[src/rtl/alu_pkg.sv]
// Shared definitions for the ALU sharing arbiter: ALU control codes, arbiter
// state encoding and default widths.
package alu_pkg;

   localparam int DATA_W_DEF = 32;
   localparam int CTRL_W_DEF = 4;

   localparam logic [3:0] ALU_AND = 4'b0000;
   localparam logic [3:0] ALU_OR  = 4'b0001;
   localparam logic [3:0] ALU_ADD = 4'b0010;
   localparam logic [3:0] ALU_SUB = 4'b0110;
   localparam logic [3:0] ALU_SLT = 4'b0111;

   typedef enum logic [1:0] {
      ARB_IDLE = 2'd0,
      ARB_EXEC = 2'd1,
      ARB_RESP = 2'd2
   } arb_state_e;

endpackage

[src/rtl/rr_arb2.sv]
// Two-way round-robin grant: a lone requester always wins, a tie goes to the
// port named by ptr_i.
module rr_arb2 (
   input  logic [1:0] valid_i,
   input  logic       ptr_i,
   output logic [1:0] gnt_o
);

   assign gnt_o[0] = valid_i[0] & (~valid_i[1] | ~ptr_i);
   assign gnt_o[1] = valid_i[1] & (~valid_i[0] |  ptr_i);

endmodule

[src/rtl/alu_share_arbiter.sv]
// Shares one combinational ALU between the EX stage (port 0) and the branch/
// address helper (port 1). Optional statistics counters: ALU_ARB_STATS_EN.
module alu_share_arbiter
   import alu_pkg::*;
#(
   parameter int DATA_W = DATA_W_DEF,
   parameter int CTRL_W = CTRL_W_DEF,
   parameter int CNT_W  = 16
) (
   input  logic              clk,
   input  logic              rst_n,
   input  logic              req0_valid,
   output logic              req0_ready,
   input  logic [DATA_W-1:0] req0_a,
   input  logic [DATA_W-1:0] req0_b,
   input  logic [CTRL_W-1:0] req0_ctrl,
   input  logic              req1_valid,
   output logic              req1_ready,
   input  logic [DATA_W-1:0] req1_a,
   input  logic [DATA_W-1:0] req1_b,
   input  logic [CTRL_W-1:0] req1_ctrl,
   output logic              rsp0_valid,
   input  logic              rsp0_ready,
   output logic              rsp1_valid,
   input  logic              rsp1_ready,
   output logic [DATA_W-1:0] rsp_result,
   output logic              rsp_zero,
   output logic [DATA_W-1:0] alu_a,
   output logic [DATA_W-1:0] alu_b,
   output logic [CTRL_W-1:0] alu_ctrl,
   input  logic [DATA_W-1:0] alu_out,
   input  logic              alu_zero
`ifdef ALU_ARB_STATS_EN
   ,
   input  logic              stats_clr,
   output logic [CNT_W-1:0]  grant0_cnt,
   output logic [CNT_W-1:0]  grant1_cnt,
   output logic [CNT_W-1:0]  conflict_cnt
`endif
);

   arb_state_e        state_q;
   logic              owner_q;
   logic              rr_ptr_q;
   logic [DATA_W-1:0] alu_a_q, alu_b_q, rsp_result_q;
   logic [CTRL_W-1:0] alu_ctrl_q;
   logic              rsp_zero_q, rsp0_valid_q, rsp1_valid_q;
   logic [1:0]        gnt;
   logic              idle;

   rr_arb2 u_rr_arb2 (
      .valid_i ({req1_valid, req0_valid}),
      .ptr_i   (rr_ptr_q),
      .gnt_o   (gnt)
   );

   // Gated with rst_n so every output reads 0 while reset is held.
   assign idle       = rst_n & (state_q == ARB_IDLE);
   assign req0_ready = idle & gnt[0];
   assign req1_ready = idle & gnt[1];

   always_ff @(posedge clk or negedge rst_n) begin
      if (!rst_n) begin
         state_q      <= ARB_IDLE;
         owner_q      <= 1'b0;
         rr_ptr_q     <= 1'b0;
         alu_a_q      <= '0;
         alu_b_q      <= '0;
         alu_ctrl_q   <= '0;
         rsp_result_q <= '0;
         rsp_zero_q   <= 1'b0;
         rsp0_valid_q <= 1'b0;
         rsp1_valid_q <= 1'b0;
      end else begin
         case (state_q)
            ARB_IDLE: begin
               if (|gnt) begin
                  alu_a_q    <= gnt[1] ? req1_a    : req0_a;
                  alu_b_q    <= gnt[1] ? req1_b    : req0_b;
                  alu_ctrl_q <= gnt[1] ? req1_ctrl : req0_ctrl;
                  owner_q    <= gnt[1];
                  state_q    <= ARB_EXEC;
               end
            end
            ARB_EXEC: begin
               rsp_result_q <= alu_out;
               rsp_zero_q   <= alu_zero;
               rsp0_valid_q <= ~owner_q;
               rsp1_valid_q <= owner_q;
               state_q      <= ARB_RESP;
            end
            ARB_RESP: begin
               // The served port loses priority on the next tie.
               if (owner_q ? rsp1_ready : rsp0_ready) begin
                  rsp0_valid_q <= 1'b0;
                  rsp1_valid_q <= 1'b0;
                  rr_ptr_q     <= ~owner_q;
                  state_q      <= ARB_IDLE;
               end
            end
            default: state_q <= ARB_IDLE;
         endcase
      end
   end

   assign alu_a      = alu_a_q;
   assign alu_b      = alu_b_q;
   assign alu_ctrl   = alu_ctrl_q;
   assign rsp_result = rsp_result_q;
   assign rsp_zero   = rsp_zero_q;
   assign rsp0_valid = rsp0_valid_q;
   assign rsp1_valid = rsp1_valid_q;

`ifdef ALU_ARB_STATS_EN
   logic [CNT_W-1:0] grant0_cnt_q, grant1_cnt_q, conflict_cnt_q;

   always_ff @(posedge clk or negedge rst_n) begin
      if (!rst_n) begin
         grant0_cnt_q   <= '0;
         grant1_cnt_q   <= '0;
         conflict_cnt_q <= '0;
      end else if (stats_clr) begin
         grant0_cnt_q   <= '0;
         grant1_cnt_q   <= '0;
         conflict_cnt_q <= '0;
      end else begin
         if (req0_valid && req0_ready && !(&grant0_cnt_q))
            grant0_cnt_q <= grant0_cnt_q + 1'b1;
         if (req1_valid && req1_ready && !(&grant1_cnt_q))
            grant1_cnt_q <= grant1_cnt_q + 1'b1;
         if (idle && req0_valid && req1_valid && !(&conflict_cnt_q))
            conflict_cnt_q <= conflict_cnt_q + 1'b1;
      end
   end

   assign grant0_cnt   = grant0_cnt_q;
   assign grant1_cnt   = grant1_cnt_q;
   assign conflict_cnt = conflict_cnt_q;
`endif

endmodule

[config.mk]
export PLATFORM = ihp-sg13g2
export DESIGN_NAME = alu_share_arbiter
export DESIGN_NICKNAME = d
export VERILOG_FILES = /design/src/rtl/alu_pkg.sv /design/src/rtl/rr_arb2.sv /design/src/rtl/alu_share_arbiter.sv
export SDC_FILE = /design/constraint.sdc
export NUM_CORES = 1
export LEC_CHECK = 0
export ABC_AREA = 1
export BUFFER_PORTS_ARGS = -buffer_cell sg13g2_buf_2
export CORE_ASPECT_RATIO = 0.7
export CORE_UTILIZATION = 30
export DETAILED_ROUTE_END_ITERATION = 6
export PLACE_DENSITY = 0.53
export SKIP_CTS_REPAIR_TIMING = 1
export SLEW_MARGIN = 15
export SYNTH_ARGS = -nofsm -noshare
export SYNTH_HDL_FRONTEND = slang
export SYNTH_SLANG_ARGS = --single-unit
[constraint.sdc]
create_clock -name clk -period 0.9 [get_ports clk]
set_clock_uncertainty 0.15 [all_clocks]
set_input_delay 0.18 -clock clk [delete_from_list [all_inputs] [get_ports clk]]
set_output_delay 0.18 -clock clk [all_outputs]
set_load 0.05 [all_outputs]
==> results of run 1 <==
worst max-delay path by stage:
stage                           from  slack, ns           to  depth (start not counted)
final                       rr_ptr_q      -0.35   req1_ready                          6
after global routing        rr_ptr_q      -0.43   req0_ready                          5
after CTS                   rr_ptr_q      -0.44   req1_ready                          6
after detailed placement  req1_valid      -0.21  alu_ctrl[2]                          7
after global placement    req1_valid      -0.21      owner_q                          7
after floorplan             rr_ptr_q      -0.22   req1_ready                          7
metal layers:
metal	routed length (um)	up-vias	global-route usage, %
Metal3	13500	68	13.1
Metal4	500	0	0
Metal2	18000	2705	16.6
Metal5	0	-	0
Metal1	-	3300	-
cells in the mapped netlist:
cell type / number
nand2_1: 191
inv_1: 142
nand3_1: 139
dfrbpq_1: 107
mux2_1: 33
nand2_2: 23
buf_8: 22
buf_4: 7
buf_2: 6
buf_1: 5
buf_16: 3
nor2_1: 3
inv_4: 2
nor2_2: 2
nor3_1: 2
a21o_1: 1
a21oi_1: 1
a22oi_1: 1
inv_2: 1
inv_8: 1
o21ai_1: 1
power by group through the flow:
| stage | logic [W] | registers (W) | clock network, W |
|---|---|---|---|
| after floorplan | 0.00465 | 0.0143 | 0 |
| after detailed placement | 0.0119 | 0.0107 | 0 |
| final | 0.0179 | 0.0115 | 0.00414 |
| after global placement | 0.0118 | 0.0108 | 0 |
| after global routing | 0.0188 | 0.0116 | 0.00442 |
| after CTS | 0.0119 | 0.0107 | 0.00424 |
final cells by class:
type	instances	area share, %
Sequential cell	107	27.4
Clock buffer	17	3.78
Clock inverter	5	0.137
Inverter	146	4.25
Multi-Input combinational cell	397	19.8
Timing Repair Buffer	573	44.6
cell usage in the layout (no fill, tap or decap), drive strengths merged:
cell type and instances:
mux2 33, a21o 1, nor3 2, nand2 214
buf 504, nor2 5, inv 151, o21ai 1
a22oi 1, a21oi 1, dfrbpq 107, dlygate4sd3 86
nand3 139
cell families (layout without fill, tap and decap cells):
| logic type | Yosys count | in the layout | share of synthesized area, % |
|---|---|---|---|
| simple gates | 360 | 360 | 28.2 |
| mux | 33 | 33 | 5.70 |
| compound gates | 4 | 4 | 0.397 |
| flops | 107 | 107 | 49.9 |
| buf+inv | 189 | 741 | 15.9 |
registers in the layout (all words and copies together) (netlist names):
signal / cells
alu_a: 32
alu_b: 32
rsp_result: 32
alu_ctrl: 4
state_q: 2
owner_q: 1
rr_ptr_q: 1
rsp0_valid: 1
rsp1_valid: 1
rsp_zero: 1
per-stage QoR:
step	hold WS [ns]	setup slack, ns	util (%)
after floorplan	0.127	-0.224	-
after global placement	0.124	-0.212	41.4
after detailed placement	0.125	-0.213	41.4
after CTS	-0.111	-0.441	43.6
after global routing	-0.0404	-0.432	57.3
final	-0.0249	-0.354	57.3
worst max-delay path: cells and delay by family (launching register included):
| kind | cells | cell delay, ns |
|---|---|---|
| buf+inv | 3 | 0.24 |
| simple gates | 3 | 0.20 |
| flops | 1 | 0.18 |
==> flow_summary.ini, run 1 <==
[worst_hold_path]
worstHoldPathCells = 4
min_to = rr_ptr_q
hold_path.startpoint = rsp1_ready
holdCritPathClass = primary input to flop

[layout]
layout.cells.non_filler = 1245
multi_input_combinational_cell_area_um2 = 3930
diodes_inserted = 0
postLayoutCellArea_um2 = 19800
final_layout_size_suffix_gt1_share_pct = 49.9
synthToLayoutAreaGrowth_pct = 88.7
nFillCells = 1804
design.final.nets = 1417
seqCellArea_um2 = 5430

[timing]
worst-slew-pin-transition_ns = 0.169
period_share_pct = 139
timing.final.hold_violations = 2
final_period_demand_of_the_worst_path_ns = 1.25
rsz_0062_raised_after_global_routing = true
slew_headroom_pct = 93.2
hold_slack_ns = -0.0249
pins_over_their_fanout_limit = 1
fmax_mhz = 798
finalWorstSetupSlack_ns = -0.354
fin_tns_setup_ns = -19.33
report.final.slew_viol_count = 0
setup-violations-final = 210

[critical_path]
setup.reg_to_reg.worst_slack_ns = -0.24
critical_r2r_launch = state_q[1]
cp_max_fo = 7
worstPathArrival_ns = 0.92
critical_path_class = flop to output port
crit_chain = inv_2, nand2_2, nand2_2, buf_8, nor3_2, buf_8
startpoint_type = flop
critical-path-slowest-cell = dfrbpq_1
endpoint_kind = output port
worst_path_largest_cell_delay_ns = 0.18
worstPathRequired_ns = 0.57
crit-reg2reg-capture = alu_b[26]
worst_r2r_path_depth = 10

[placed_design]
portBuffers = 279
dpl.cell_count = 1047
hpwl_um = 23200
post_dp_cell_area_um2 = 14300
gp_congestion = 0.564

[job]
maxCapViolations = 0

[yosys]
postSynthCellCount = 693
top_cell_type_s_share_of_synthesized_area_pct = 49.9
synthTopCellsByArea = dfrbpq_1 50%, nand2_1 13%, nand3_1 12%
mappedNetlistNets = 868
ys_seq_elements = 107
synth_warnings = 1
synth.avg_cell_area_um2 = 15.2
synth.cell_area_um2 = 10500
synth_seq_area_share_pct = 49.9
synth.largest_area_cell = dfrbpq_1
yosys.cell_types.count = 21

[power]
power.sequential.fraction_pct = 34.3
combinationalPowerShare_pct = 53.4
power.switching_w = 0.0107
p_clk_share_pct = 12.4
irDropWorstVdd_uv = 94600
power_report.internal_total_w = 0.0228
leakage_nw = 1170
netSwitchingFraction_pct = 32.0
cellPowerDensity_nw_per_um2 = 1690
design_power_w = 0.0335

[die]
die_h_um = 192
die_w_um = 259
die_footprint_um2 = 49600
num_rows = 41
tap_cells = 0
initial_utilization_pct = 30.4
io-pin-count = 280
design.core.area_um2 = 34600

[clock_tree]
cell_at_the_root_of_the_clock_tree = buf_8
htree_levels = 4
cts.reportedPaths.clkPinSlew_ns = 0.03
tritoncts_clock_tree = done
later_pin_clock_latency_in_the_skew_report_ns = 0.29
cts_made_buffers = 17
largest_buffer_count_on_any_clock_path = 2
clock_sinks = 107

[routing]
initial_drc_count = 264
ant_nets = 0
route.detailed.vias_per_inst = 4.88
detailed_route_via_count = 6073
remaining_drc_errors = 0
drt_wl_total_um = 32100
avgRoutedWirePerCell_um = 25.7
drtPass1Iterations = 4

[global_routing]
grt_antenna_before_repair = 0
groute.usage.overall_pct = 7.36
via_count_of_the_first_global_routing_pass = 6004
largest_net_degree_at_the_start_of_global_routing = 17
globalRoute.totalOverflow = 0
grt_pass1_wl_um = 41200

[outcome]
violated_checks = hold timing, fanout limit, setup timing
outcome = complete, but fails checks
Note: power is estimated with default switching activity, not from simulation.
==> run 2: changes to the inputs <==
- MAX_ROUTING_LAYER: not set -> Metal4
==> run 2 against run 1 <==
The run still ends with hold timing, fanout limit, setup timing unresolved. Worst hold slack got worse by 0.00053 ns. Worst setup slack got worse by 0.0015 ns. Critical path depth unchanged. Register-to-register slack about the same.
==> flow_summary.ini, run 2 (synthesized netlist as in run 1, its figures left out) <==
[outcome]
outcome = complete, but fails checks
violated_checks = hold timing, fanout limit, setup timing

[routing]
avgRoutedWirePerCell_um = 25.8
drt_wl_total_um = 32100
route.detailed.vias_per_inst = 4.88
initial_drc_count = 281
drtPass1Iterations = 4
detailed_route_via_count = 6062
remaining_drc_errors = 0
ant_nets = 0

[layout]
finalCoreUtilization_pct = 57.2
final_layout_size_suffix_gt1_share_pct = 50.0
diodes_inserted = 0
final_common_cell = buf_2
most-common-layout-cells = 194 x buf_2, 149 x buf_8, 145 x inv_1
synthToLayoutAreaGrowth_pct = 88.4
postLayoutCellArea_um2 = 19800
design.final.nets = 1415

[clock_tree]
htree_levels = 4
cell_at_the_root_of_the_clock_tree = buf_8
later_pin_clock_latency_in_the_skew_report_ns = 0.29
cts_made_buffers = 17
tritoncts_clock_tree = done
clock_sinks = 107
largest_buffer_count_on_any_clock_path = 2
cts.reportedPaths.clkPinSlew_ns = 0.03

[job]
maxCapViolations = 0

[die]
design.core.area_um2 = 34600
die_w_um = 259
num_rows = 41
tap_cells = 0
initial_utilization_pct = 30.4
die_h_um = 192
die_footprint_um2 = 49600
io-pin-count = 280

[critical_path]
endpoint_kind = output port
setup.reg_to_reg.worst_slack_ns = -0.24
critical_path_class = flop to output port
critical-path-slowest-cell = dfrbpq_1
worst_path_largest_cell_delay_ns = 0.18
path_buf_inv = 3
worstPathArrival_ns = 0.93
cp_max_fo = 7
startpoint_type = flop
crit_chain = inv_2, nand2_2, nand2_2, buf_8, nor3_2, buf_8
crit_family = buffers and inverters
worstPathRequired_ns = 0.57

[power]
irDropWorstVdd_uv = 38600
cellPowerDensity_nw_per_um2 = 1690
leakage_nw = 1170

[global_routing]
via_count_of_the_first_global_routing_pass = 6032
grt_pass1_wl_um = 41200
groute.usage.overall_pct = 10.2
globalRoute.totalOverflow = 0
largest_net_degree_at_the_start_of_global_routing = 17
grt_antenna_before_repair = 0

[timing]
hold_slack_ns = -0.0254
setup-violations-final = 210
final_period_demand_of_the_worst_path_ns = 1.26
rsz_0062_raised_after_global_routing = true
fin_tns_setup_ns = -19.36
fmax_mhz = 797
pins_over_their_fanout_limit = 1
period_share_pct = 139
timing.final.hold_violations = 4
worst-slew-pin-transition_ns = 0.170
finalWorstSetupSlack_ns = -0.355
report.final.slew_viol_count = 0
slew_headroom_pct = 93.2

[placed_design]
placement.setup.worst_slack_ns = -0.213
hpwl_um = 23200
gp_congestion = 0.707
portBuffers = 279
post_dp_cell_area_um2 = 14300

[worst_hold_path]
holdCritPathClass = primary input to flop
## run 2: cell count changes in the layout (fill, tap and decap cells not counted), sizes merged
cell / delta
dlygate4sd3: -2
## run 2: final timing paths
kind	startpoint	end	cells past startpoint
worst max-delay path	rr_ptr_q	req1_ready	6
worst min register to register	alu_a[7]	alu_a[7]	2
min in group asynchronous	rst_n	rsp_result[9]	3
worst max register to register	state_q[1]	alu_b[26]	10
max in group asynchronous	rst_n	rsp_result[13]	4
worst min-delay path	rsp1_ready	rr_ptr_q	4
## run 2: per-layer routing
metal   GRT usage, %  routed length, um  share of wire, %  up-vias
Metal5             -                  0                 0        -
Metal4             0                559               1.7        0
Metal3          13.1              13600                43       80
Metal2          16.7              17900                56     2688
Metal1             -                  -                 -     3294
## run 2: metrics by stage
step	total power [W]	std cells
6_report	0.0334	1243
5_1_grt	0.0348	1243
4_1_cts	0.0268	1069
3_5_place_dp	0.0226	1047
3_3_place_gp	0.0226	1047
2_1_floorplan	0.0189	693
## run 2: worst reg2reg max path, delay by kind of cell (launching register included)
family,cells,stage delay [ns]
AND/OR/NAND/NOR,4,0.22
buffers and inverters,6,0.47
flip-flops,1,0.19
## run 2: cell type report
type                            instances  area [um^2]
Clock buffer                           17          749
Clock inverter                          5         27.2
Fill cell                            1813        14800
Inverter                              146          844
Multi-Input combinational cell        397         3940
Sequential cell                       107         5430
Timing Repair Buffer                  571         8810
## run 2: power breakdown
group          internal (W)  switching (W)  total (W)
Clock               0.00268        0.00145    0.00413
Sequential           0.0102        0.00128     0.0115
Combinational       0.00984        0.00798     0.0178
